### src/rtl/io_stage_pkg.sv
// Shared types for the memory-access stage: load kinds, FSM states and the
// stage's outgoing buses, plus the EX->IO bus consumed by io_stage.
package io_stage_params;

    localparam int unsigned XLEN      = 32;
    localparam int unsigned RF_ADDR_W = 5;
    localparam int unsigned STRB_W    = 4;

    typedef enum logic [2:0] {
        LW  = 3'd0,
        LB  = 3'd1,
        LBU = 3'd2,
        LH  = 3'd3,
        LHU = 3'd4,
        LWL = 3'd5,
        LWR = 3'd6
    } LoadType;

    typedef enum logic [1:0] {
        EMPTY     = 2'd0,
        WAIT_DATA = 2'd1,
        READY     = 2'd2
    } IOState;

    typedef struct packed {
        logic                 valid;
        logic [XLEN-1:0]      program_count;
        logic                 register_file_write_enabled;
        logic [STRB_W-1:0]    register_file_write_strobe;
        logic [RF_ADDR_W-1:0] register_file_address;
        logic [XLEN-1:0]      final_result;
    } IOToWBData;

    typedef struct packed {
        logic                 valid;
        logic                 data_pending;
        logic [RF_ADDR_W-1:0] write_register;
        logic [STRB_W-1:0]    write_strobe;
        logic [XLEN-1:0]      write_data;
    } IOToIDBackPassData;

    function automatic logic [XLEN-1:0] sext8(input logic [7:0] b);
        return {{(XLEN-8){b[7]}}, b};
    endfunction

    function automatic logic [XLEN-1:0] sext16(input logic [15:0] h);
        return {{(XLEN-16){h[15]}}, h};
    endfunction

endpackage

package ex_stage_params;

    typedef struct packed {
        logic                                    valid;
        logic [io_stage_params::XLEN-1:0]        program_count;
        logic [io_stage_params::XLEN-1:0]        alu_result;
        io_stage_params::LoadType                load_type;
        logic                                    is_load;
        logic                                    register_file_write_enabled;
        logic [io_stage_params::RF_ADDR_W-1:0]   register_file_address;
    } EXToIOData;

endpackage

### src/rtl/io_stage_load_aligner.sv
// Combinational load-data aligner/extender with register-file byte strobe.
// LWL/LWR merging is decoded only when IO_UNALIGNED_LOAD_EN is defined.
module load_aligner
    import io_stage_params::*;
(
    input  LoadType     load_type,
    input  logic [1:0]  address,
    input  logic [31:0] rdata,
    output logic [31:0] result,
    output logic [3:0]  strobe
);

    logic [4:0]  lane_shift_s;
    logic [7:0]  byte_s;
    logic [15:0] half_s;
`ifdef IO_UNALIGNED_LOAD_EN
    logic [1:0]  lwl_lanes_s;
`endif

    // Select the addressed lane and extend/merge according to load kind
    always_comb begin
        lane_shift_s = {address, 3'b000};
        byte_s       = 8'(rdata >> lane_shift_s);
        half_s       = address[1] ? rdata[31:16] : rdata[15:0];
        result       = rdata;
        strobe       = 4'b1111;
`ifdef IO_UNALIGNED_LOAD_EN
        lwl_lanes_s  = 2'd3 - address;
`endif
        case (load_type)
            LW:  result = rdata;
            LB:  result = sext8(byte_s);
            LBU: result = {24'd0, byte_s};
            LH:  result = sext16(half_s);
            LHU: result = {16'd0, half_s};
`ifdef IO_UNALIGNED_LOAD_EN
            // Low memory bytes fill the top of the register; WB merges by strobe
            LWL: begin
                result = rdata << {lwl_lanes_s, 3'b000};
                strobe = 4'b1111 << lwl_lanes_s;
            end
            LWR: begin
                result = rdata >> lane_shift_s;
                strobe = 4'b1111 >> address;
            end
`else
            LWL, LWR: begin
                result = rdata;
                strobe = 4'b1111;
            end
`endif
            default: begin
                result = rdata;
                strobe = 4'b1111;
            end
        endcase
    end

endmodule

### src/rtl/io_stage.sv
// Memory-access pipeline stage between EX and WB: waits for load data,
// aligns it, and publishes forwarding info to ID. Optional: IO_UNALIGNED_LOAD_EN.
module io_stage
    import io_stage_params::*;
(
    input  logic                       clock,
    input  logic                       reset,
    input  ex_stage_params::EXToIOData ex_to_io_bus,
    output logic                       io_allow_in,
    input  logic                       wb_allow_in,
    output IOToWBData                  io_to_wb_bus,
    output IOToIDBackPassData          io_to_id_back_pass_bus,
    input  logic                       data_sram_data_ok,
    input  logic [31:0]                data_sram_rdata
);

    IOState               state_q, state_d;
    logic [XLEN-1:0]      pc_q;
    logic                 rf_we_q;
    logic [RF_ADDR_W-1:0] rf_addr_q;
    LoadType              load_type_q;
    logic [1:0]           addr_lo_q;
    logic [XLEN-1:0]      result_q;
    logic [STRB_W-1:0]    strobe_q;

    logic                 accept_s;
    logic                 io_valid_s;
    logic [31:0]          aligned_s;
    logic [3:0]           aligned_strobe_s;

    load_aligner u_load_aligner (
        .load_type (load_type_q),
        .address   (addr_lo_q),
        .rdata     (data_sram_rdata),
        .result    (aligned_s),
        .strobe    (aligned_strobe_s)
    );

    // Next-state and handshake; a new accept overrides the drain transition
    always_comb begin
        state_d     = state_q;
        io_allow_in = 1'b0;
        case (state_q)
            EMPTY: begin
                io_allow_in = 1'b1;
                state_d     = EMPTY;
            end
            WAIT_DATA: begin
                io_allow_in = 1'b0;
                if (data_sram_data_ok) begin
                    state_d = READY;
                end else begin
                    state_d = WAIT_DATA;
                end
            end
            READY: begin
                io_allow_in = wb_allow_in;
                if (wb_allow_in) begin
                    state_d = EMPTY;
                end else begin
                    state_d = READY;
                end
            end
            default: begin
                io_allow_in = 1'b0;
                state_d     = EMPTY;
            end
        endcase
        accept_s = io_allow_in & ex_to_io_bus.valid;
        if (accept_s) begin
            state_d = ex_to_io_bus.is_load ? WAIT_DATA : READY;
        end else begin
            state_d = state_d;
        end
    end

    // State register; only control state is reset
    always_ff @(posedge clock or posedge reset) begin
        if (reset) begin
            state_q <= EMPTY;
        end else begin
            state_q <= state_d;
        end
    end

    // Datapath registers: capture on accept, overwrite result when load data returns
    always_ff @(posedge clock) begin
        if (accept_s) begin
            pc_q        <= ex_to_io_bus.program_count;
            rf_we_q     <= ex_to_io_bus.register_file_write_enabled;
            rf_addr_q   <= ex_to_io_bus.register_file_address;
            load_type_q <= ex_to_io_bus.load_type;
            addr_lo_q   <= ex_to_io_bus.alu_result[1:0];
            result_q    <= ex_to_io_bus.alu_result;
            strobe_q    <= 4'b1111;
        end else if ((state_q == WAIT_DATA) && data_sram_data_ok) begin
            result_q    <= aligned_s;
            strobe_q    <= aligned_strobe_s;
        end else begin
            result_q    <= result_q;
            strobe_q    <= strobe_q;
        end
    end

    // Output buses decoded from registered state and data
    always_comb begin
        io_valid_s = (state_q != EMPTY);

        io_to_wb_bus.valid                       = (state_q == READY);
        io_to_wb_bus.program_count               = pc_q;
        io_to_wb_bus.register_file_write_enabled = rf_we_q;
        io_to_wb_bus.register_file_write_strobe  = strobe_q;
        io_to_wb_bus.register_file_address       = rf_addr_q;
        io_to_wb_bus.final_result                = result_q;

        io_to_id_back_pass_bus.valid          = io_valid_s & rf_we_q;
        io_to_id_back_pass_bus.data_pending   = (state_q == WAIT_DATA);
        io_to_id_back_pass_bus.write_register = rf_addr_q;
        io_to_id_back_pass_bus.write_strobe   = strobe_q;
        io_to_id_back_pass_bus.write_data     = result_q;
    end

endmodule
### config.mk
export PLATFORM = ihp-sg13g2
export DESIGN_NAME = io_stage
export DESIGN_NICKNAME = d
export VERILOG_FILES = /design/src/rtl/io_stage_pkg.sv /design/src/rtl/io_stage_load_aligner.sv /design/src/rtl/io_stage.sv
export SDC_FILE = /design/constraint.sdc
export NUM_CORES = 1
export LEC_CHECK = 0
export BUFFER_PORTS_ARGS = -buffer_cell sg13g2_buf_2
export CAP_MARGIN = 20
export CORE_MARGIN = 20
export CORE_UTILIZATION = 48
export CTS_BUF_LIST = sg13g2_buf_2
export DETAILED_ROUTE_END_ITERATION = 8
export PLACE_DENSITY = 0.85
export SLEW_MARGIN = 20
export SYNTH_ARGS = -nofsm -noshare
export SYNTH_HDL_FRONTEND = slang
export SYNTH_SLANG_ARGS = --single-unit
### constraint.sdc
create_clock -name clock -period 1.13 [get_ports clock]
set_input_delay 0.1695 -clock clock [delete_from_list [all_inputs] [get_ports clock]]
set_output_delay 0.1695 -clock clock [all_outputs]
set_load 0.005 [all_outputs]
=== Word-level counts from Yosys, hierarchy flattened ===
Cells that the tools add are included.

* Bits in registers: 77
* Bits of input ports: 111
* Output and inout bits: 119
* Word-level logic and storage cells: 30

* Eq/ne operators: 6
* Shift operators: 1
* Mux-type cells: 10
* Bitwise logic cells: 2
* Reduce and logical (&&, ||, !) cells: 4

{| class="wikitable"
|+ Operators with widths
! cell !! number
|-
| 32-bit case mux with 4 select lines || 1
|-
| 32-bit two-way mux || 2
|-
| 32-bit by 5-bit >> shifter with 8-bit output || 1
|-
| 16-bit two-way mux || 1
|-
| 2-bit two-way mux || 4
|-
| 3-bit by 2-bit == test with 1-bit output (second input constant) || 2
|-
| 2-bit case mux with 2 select lines || 1
|-
| 2-bit nonzero test || 2
|-
| 3-bit by 1-bit == test with 1-bit output (second input constant) || 1
|-
| 3-bit == test (second input constant) || 1
|-
| 1-bit AND || 2
|-
| 2-bit by 1-bit == test with 1-bit output (second input constant) || 1
|-
| 2-bit == test (second input constant) || 1
|-
| 2-bit zero test || 1
|-
| 1-bit case mux with 2 select lines || 1
|-
| 1-bit logical AND || 1
|}

=== Depth between registers and ports, before layout ===
Gate-level depths: netlist (run 1).

* Depth in word-level cells: 4
* Gate-level depth with buffers: 7
* Depth with buffers taken out: 5

=== Cells and area by module ===
From an unflattened synthesis (run 1), not the netlist that was laid out.

* Cells, all modules: 483
* Area, all modules: 8,681.3 µm²

{| class="wikitable"
|+ By module, submodules not included
! module !! instances !! cells each !! area each (µm²) !! seq. area each (µm²)
|-
| io_stage || 1 || 282 || 6,778.6 || 3,968.1
|-
| load_aligner || 1 || 201 || 1,902.8 || 0.0
|}

=== Worst setup path before layout (run 1) ===
No wires, ideal clock.

* Path kind: reg2reg
* Start point: register load_type_q[1]
* End point: register result_q[20]
* Setup time: 127 ps
* Data arrival time: 902 ps
* Required time: 1,003 ps
* Slack: 100 ps
* Cell stages (with the launch flop): 8
* Path buffers: 3
* Clock period less this slack: 1,030 ps
* Cell sequence: dfrbpq_1 > or2_1 > buf_8 > xnor2_1 > buf_8 > buf_2 > nand2_1 > a22oi_1

* Word-level cells in the longest chain between the ends: 4
* Elaborated cells between the ends (all ways): 7
* Classes of those cells: 4 x eq/ne; 3 x mux

{| class="wikitable"
|+ Ends and longest elaborated chain
! element !! RTL line !! text
|-
| start, declared || io_stage.sv:21 || <nowiki>LoadType load_type_q;</nowiki>
|-
| start signal, assigned || io_stage.sv:92 || <nowiki>load_type_q <= ex_to_io_bus.load_type;</nowiki>
|-
| 3-bit == test (tied with other cells) || io_stage_load_aligner.sv:30 || <nowiki>case (load_type)</nowiki>
|-
| 32-bit case mux with 4 select lines * || io_stage_load_aligner.sv:30 ||
|-
| 32-bit two-way mux * || io_stage.sv:96 || <nowiki>end else if ((state_q == WAIT_DATA) && data_sram_data_ok) begin</nowiki>
|-
| 32-bit two-way mux * || io_stage.sv:88 || <nowiki>if (accept_s) begin</nowiki>
|-
| end signal, assigned || io_stage.sv:94 || <nowiki>result_q <= ex_to_io_bus.alu_result;</nowiki>
|-
| end signal, assigned || io_stage.sv:97 || <nowiki>result_q <= aligned_s;</nowiki>
|-
| end signal, assigned || io_stage.sv:100 || <nowiki>result_q <= result_q;</nowiki>
|-
| end, declared || io_stage.sv:23 || <nowiki>logic [XLEN-1:0] result_q;</nowiki>
|}

Mark *: on every way between the ends. The rest lies on a longest branch, timed or not. The select of a mux whose other input is x is not followed.
A chain may end at the register's enable or synchronous reset.

=== Final worst setup path (run 1) ===
* Start point: register addr_lo_q[1]
* End point: register result_q[18]

* Word-level cells in the longest chain between the ends: 4
* Elaborated cells between the ends (all ways): 5
* Classes of those cells: 1 x shift; 4 x mux

{| class="wikitable"
|+ Ends and longest elaborated chain
! element !! RTL line !! text
|-
| start, declared || io_stage.sv:22 || <nowiki>logic [1:0] addr_lo_q;</nowiki>
|-
| start signal, assigned || io_stage.sv:93 || <nowiki>addr_lo_q <= ex_to_io_bus.alu_result[1:0];</nowiki>
|-
| 32-bit by 5-bit >> shifter with 8-bit output / 16-bit two-way mux (equally long branches) || io_stage_load_aligner.sv:23, io_stage_load_aligner.sv:24 ||
|-
| 32-bit case mux with 4 select lines * || io_stage_load_aligner.sv:30 ||
|-
| 32-bit two-way mux * || io_stage.sv:96 ||
|-
| 32-bit two-way mux * || io_stage.sv:88 ||
|}

Marks and branches as above.

==> results of run 1 <==
==> state kept, by name, indices dropped and copies added, names as in the netlist <==
signal / count
pc_q: 32
result_q: 32
rf_addr_q: 5
load_type_q: 3
addr_lo_q: 2
state_q: 2
rf_we_q: 1
==> cell usage after synthesis <==
cell	instances	share of area, %
tiehi	1	0.096
buf_4	4	0.76
inv_1	10	0.72
nor2_2	1	0.14
nor2_1	8	0.76
buf_1	53	5.1
nand2b_1	9	1.1
or3_1	1	0.17
o21ai_1	52	6.2
mux2_1	54	13
nor4_1	1	0.14
a21oi_1	13	1.6
or2_1	2	0.24
nor2b_1	2	0.24
buf_8	3	0.93
dfrbpq_1	77	50
xnor2_1	1	0.19
a221oi_1	10	1.9
xor2_1	1	0.19
a21o_1	11	1.8
a22oi_1	27	3.9
nand2_1	60	5.7
nor2b_2	2	0.33
buf_2	17	2.0
and2_1	8	0.96
nand3b_1	2	0.33
nand3_1	11	1.3
a21oi_2	1	0.19
mux4_1	1	0.50
==> final cells by class <==
cell class	count	area (µm²)	area share [%]
Clock buffer	17	154.2	1.374
Clock inverter	3	16.33	0.1455
Inverter	10	54.43	0.4850
Multi-Input combinational cell	278	3128	27.87
Sequential cell	77	3781	33.69
Tie cell	83	602.4	5.368
Timing Repair Buffer	326	3485	31.06
==> routing by layer <==
layer | global-route usage [%] | vias up | wire length, µm
Metal3 | 16.46 | 148 | 9836
Metal2 | 24.86 | 1968 | 11610
Metal5 | 0 | - | 0
Metal1 | - | 2179 | -
Metal4 | 0.03248 | 0 | 770
==> critical path: stages (launching register included) <==
cell	delay (ns)
dfrbpq_2	0.25
mux4_1	0.28
or2_1	0.13
a21oi_2	0.11
buf_4	0.15
a22oi_1	0.08
==> worst max-delay path by stage <==
stage	slack, ns	cells past startpoint	startpoint	endpoint
final	0.006	5	addr_lo_q[1]$_DFFE_PP_	result_q[18]$_DFFE_PP_
after global placement	0.02	8	ex_to_io_bus[74]	result_q[20]$_DFFE_PP_
after floorplan	0.10	7	load_type_q[1]$_DFFE_PP_	result_q[20]$_DFFE_PP_
after global routing	-0.05	5	state_q[0]$_DFF_PP0_	io_to_id_back_pass_bus[42]
after CTS	0.002	4	state_q[1]$_DFF_PP0_	io_allow_in
after detailed placement	-0.03	8	ex_to_io_bus[74]	result_q[22]$_DFFE_PP_
==> power by group <==
group          internal, µW  switching (µW)
Sequential             4730             403
Clock                   301             592
Combinational          1900            1550
Total                  6930            2550
==> timing repair <==
action / 4_1_cts / 5_1_grt
pin swaps: 3 / 25
hold endpoints to repair: 0 / 32
endpoints found under the setup margin: 33 / 61
hold buffers: 0 / 32
setup buffers: 3 / 14
resized for setup: 3 / 29
==> placed cells by master (no fill, tap or decap) <==
cell           instances
buf_2                252
tiehi                 83
dfrbpq_1              72
nand2_1               56
mux2_1                54
o21ai_1               52
dlygate4sd3_1         32
buf_1                 32
a22oi_1               27
buf_8                 16
inv_1                 13
a21oi_1               12
nand3_1               11
a221oi_1              10
nand2b_1               9
a21o_1                 9
buf_4                  9
nor2_1                 8
and2_1                 7
dfrbpq_2               5
nand2_2                4
nor2b_2                3
or2_1                  2
a21oi_2                2
a21o_2                 2
nand3b_1               2
buf_16                 2
nor2b_1                1
xnor2_1                1
mux4_1                 1
nor2_2                 1
xor2_1                 1
nor4_1                 1
or3_1                  1
and2_2                 1
==> cells by family (layout without fill, tap and decap cells) <==
group,count (synthesis),count (layout)
flops,77,77
simple gates,107,107
buf+inv,87,356
compound gates,114,114
xor+xnor,2,2
mux,55,55
other cells,1,83
==> per-stage QoR <==
step	setup TNS, ns	cell area, µm²	hold WS (ns)	worst slack (ns)	utilization, %
finish	0	11220	0.03311	0.005775	74.05
global route	-0.4314	11220	-0.005743	-0.04586	74.05
CTS	0	10480	0.001089	0.002404	69.15
detailed placement	-0.1828	10260	0.2909	-0.02878	67.73
global placement	0	10260	0.2833	0.02471	67.73
floorplan	0	8196	0.2651	0.1004	-
==> flow_summary_export.csv, run 1 <==
group,metric,value,unit
finish,area_growth,47.65,%
critical_path,rrSetupSlack,0.006,ns
pwr,p_total,9480,µW
clocking,cts_sinks,77,
finish,final_nets,904,
finish,fin_cells,794,
yosys,syn-instance-count,443,
yosys,syn-cell-area,7601,µm²
timing,fin_crit,1.124,ns
critical_path,crit_fanout,8,
yosys,ys_ff_latch,77,
min_path,hold_path_class,"in2reg",
die,start_util,50.16,%
pwr,p_leak,0.3436,µW
critical_path,r2r-start,"addr_lo_q[1]$_DFFE_PP_",
timing,slew-limit-headroom,90.50,%
yosys,yosys_warnings,1,
critical_path,startpoint_type,"flip-flop",
route,drt_iter0_drc,259,
timing,hold_viol_final,0,
timing,rsz0062_at_grt,"true",
global_routing,grt_usage,10.10,%
yosys,yosysSeqAreaShare,49.64,%
finish,n_antenna_cell,0,
yosys,synthMuxAreaShare,13.39,%
die,num_io_pins,230,
critical_path,ff2ff_path_depth,5,
yosys,syn_avg_cell_area,17.16,µm²
run_status,status,"complete, but fails checks",
die,die_y,165.8,µm
pwr,ir_drop,18.91,mV
clocking,htree_levels,4,
clocking,clk_latency,0.33,ns
finish,fillers,656,
critical_path,cp_data_arrival_time,1.33,ns
route,wl_per_cell,27.99,µm
flow_run,maxCapViolations,0,
yosys,synth_comb_area_leader,"compound AO/OA/AOI/OAI gates",
timing,slew_violations,0,
critical_path,crit_type,"reg2reg",
min_path,min_to,"load_type_q[1]$_DFFE_PP_",
route,vias,4295,
pwr,powerDensity,844.7,nW/µm²
die,dieArea,27500,µm²
die,rows,32,
clocking,path_clk_slew,0.07,ns
clocking,clock_path_buffers,2,
critical_path,endpoint_kind,"flip-flop",
yosys,synth_simple_gate_area_share,11.44,%
global_routing,grt_max_degree,17,
placed_design,dpl.hpwl,18260,µm
finish,drive_gt1_share,37.41,%
yosys,synth-xor-area-share,0.3820,%
critical_path,r2r_end,"result_q[18]$_DFFE_PP_",
placed_design,place_inst,725,
placed_design,gp_congestion,0.6298,
clocking,cts_buffers,17,
global_routing,grt-ovfl-total,0,
route,first_pass_iters,4,
min_path,min_from,"ex_to_io_bus[8]",
global_routing,grt_pass1_wl,31380,µm
die,die_x,165.8,µm
route,ant_nets,0,
global_routing,antenna_found_initial,0,
clocking,cts_tree,"built",
route,vias_per_cell,5.409,
min_path,hold_path_depth,2,
route,drc,0,
critical_path,critical_path_required,1.33,ns
yosys,synth.distinct_cells,29,
placed_design,numPortBuffers,221,
timing,setup_viol,0,
timing,worst_pin_slew,0.2382,ns
run_status,violations,"max-fanout violations",
die,tap_cells,0,
die,coreArea,15150,µm²
route,drt-total-wl,22220,µm
timing,drv_fanout,1,
yosys,synth_compound_area_share,15.55,%
timing,finalClockSkew,0.009030,ns
timing,max_freq,889.5,MHz
clocking,cts_root_buf,"buf_2",
timing,fin_crit_sh,99.49,%
global_routing,grt_pass1_vias,4276,
Note: power is estimated with default switching activity, not from simulation.
==> inputs of run 2 (changes only) <==
GPL_TIMING_DRIVEN = 0   (was not set)
==> run 2 against run 1 <==
  * The run ends with max-fanout violations, negative setup slack unresolved
  * Flip-flop and latch count unchanged
  * Power is 14% higher
  * Die area did not move
  * Via count up 20%
  * Combinational power up 36%
  * Sequential share of layout area is 4.3 points lower
  * Clock-buffer cell count stayed put
  * Setup slack lost 0.17 ns
  * Routed wire length is 25% higher
  * Highest routed layer is now Metal5
  * Global-route usage grew 1.2 points
==> flow_summary_export.csv, run 2 (same netlist as run 1, synthesis figures left out) <==
group,metric,value,unit
run_status,status,"complete, but fails checks",
run_status,violations,"max-fanout violations, negative setup slack",
route,vias,5141,
route,wl_metal4,2806,µm
timing,finalClockSkew,0.02897,ns
placed_design,placed_cell_area,10400,µm²
route,drt-total-wl,27690,µm
timing,slew_violations,0,
critical_path,r2r_end,"result_q[5]$_DFFE_PP_",
clocking,cts_tree,"built",
clocking,htree_levels,4,
critical_path,startpoint,"load_type_q[0]$_DFFE_PP_",
flow_run,maxCapViolations,0,
route,ant_nets,0,
critical_path,path_delay_family,"compound AO/OA/AOI/OAI gates",
finish,fin_cells,895,
critical_path,ff2ff_path_depth,7,
critical_path,r2r-start,"load_type_q[0]$_DFFE_PP_",
die,num_io_pins,230,
finish,largestRegisters,"pc_q: 32 flops, result_q: 32 flops, rf_addr_q: 5 flops",
finish,drive_gt1_share,38.99,%
placed_design,dp_slack,-0.6411,ns
clocking,clk_latency,0.34,ns
clocking,cts_sinks,77,
route,drt_iter0_drc,369,
route,vias_per_cell,5.744,
finish,final_nets,1005,
route,wl_metal3,11030,µm
route,drc,0,
finish,final_cell_mix,"262 x buf_2, 84 x buf_1, 83 x tiehi",
critical_path,crit_fanout,7,
critical_path,critical_path_required,1.33,ns
pwr,p_total,10770,µW
timing,worst_pin_slew,0.2810,ns
die,coreArea,15150,µm²
finish,fillers,494,
clocking,cts_buffers,17,
global_routing,grt-ovfl-total,0,
route,wl_per_cell,30.93,µm
critical_path,path_depth,7,
timing,max_freq,771.5,MHz
min_path,hold_path_depth,2,
pwr,powerDensity,838.8,nW/µm²
timing,fin_crit_sh,114.7,%
finish,design_area,12840,µm²
global_routing,antenna_found_initial,0,
critical_path,cpPeakStageDelay,0.26,ns
placed_design,numPortBuffers,221,
critical_path,crit_type,"reg2reg",
timing,fin_crit,1.296,ns
critical_path,endpoint_kind,"flip-flop",
clocking,clock_path_buffers,2,
timing,finalWorstSetupSlack,-0.1661,ns
global_routing,grt_usage,11.33,%
route,first_pass_iters,4,
global_routing,grt_max_degree,17,
timing,rsz0062_at_grt,"true",
critical_path,crit_slowest_cell,"a221oi_1",
die,tap_cells,0,
critical_path,path_buf_inv,3,
finish,final_common_cell,"buf_2",
global_routing,grt_pass1_wl,34770,µm
critical_path,cp_data_arrival_time,1.49,ns
timing,hold_viol_final,0,
placed_design,dpl.hpwl,18750,µm
clocking,cts_root_buf,"buf_2",
critical_path,startpoint_type,"flip-flop",
pwr,ir_drop,28.61,mV
die,die_y,165.8,µm
route,drt-metal2-wl,13800,µm
timing,drv_fanout,1,
die,start_util,50.16,%
critical_path,rrSetupSlack,-0.17,ns
global_routing,grt_pass1_vias,4615,
placed_design,place_inst,774,
die,die_x,165.8,µm
finish,area_growth,68.92,%
min_path,min_to,"rf_addr_q[0]$_DFFE_PP_",
pwr,p_leak,0.2907,µW
critical_path,crit_chain,"buf_2 -> buf_8 -> o21ai_1 -> a22oi_1 -> buf_8 -> a221oi_1 -> o21ai_1",
die,rows,32,
die,dieArea,27500,µm²
min_path,min_from,"ex_to_io_bus[0]",
placed_design,gp_congestion,0.6330,
finish,n_antenna_cell,0,
timing,slew-limit-headroom,88.79,%
min_path,hold_path_class,"in2reg",
clocking,path_clk_slew,0.09,ns
timing,setup_viol,36,
run 2: cell types whose count changed in the layout (fill, tap and decap cells not counted), moves of 10 or more:
cell           previous run  this run
buf_1                    32        84
dlygate4sd3_1            32        49
buf_16                    2        14
buf_8                    16        27
buf_2                   252       262
run 2: layer usage:
layer	track usage (%)	vias to the layer above	share of wire, %
Metal1	-	2389	-
Metal5	0	-	0.18
Metal2	28.61	2364	50
Metal4	0.7145	9	10
Metal3	17.40	379	40
run 2: area by class of cell:
| cell class | instances | area [µm²] | share of cell area, % |
|---|---|---|---|
| timing repair buffer | 356 | 4189 | 32.63 |
| multi-input combinational | 278 | 3210 | 25.00 |
| clock inverter | 3 | 16.33 | 0.1272 |
| sequential | 77 | 3779 | 29.44 |
| clock buffer | 17 | 154.2 | 1.201 |
| inverter | 10 | 56.25 | 0.4381 |
| tie | 83 | 602.4 | 4.692 |
| buffer | 71 | 831.0 | 6.473 |
run 2: power breakdown:
group / internal, µW / switching [µW] / total [µW]
combinational: 2680 / 2020 / 4700
sequential: 4720 / 395 / 5120
clock: 302 / 650 / 952
run 2: how the worst max path moves through the flow:
stage / endpoint / slack [ns]
floorplan: result_q[20]$_DFFE_PP_ / 0.10
global placement: result_q[23]$_DFFE_PP_ / -0.09
detailed placement: result_q[21]$_DFFE_PP_ / -0.64
CTS: result_q[4]$_DFFE_PP_ / -0.08
global route: result_q[5]$_DFFE_PP_ / -0.18
finish: result_q[5]$_DFFE_PP_ / -0.17
run 2: repair_timing:
item	in CTS	in global routing
pin swaps	45	33
gates resized for setup	106	56
setup endpoints to repair	68	63
setup buffers	32	31
cloned	0	0
hold buffers	2	47
hold endpoints to repair	2	47
run 2: stage by stage:
stage	setup TNS (ns)	hold slack, ns	utilization [%]
after global placement	-2.487	0.2822	67.31
after floorplan	0	0.2651	-
after CTS	-0.5146	0.008013	75.71
after detailed placement	-21.38	0.2975	68.65
final	-2.636	0.04527	84.72
after global routing	-3.946	-0.008335	84.72
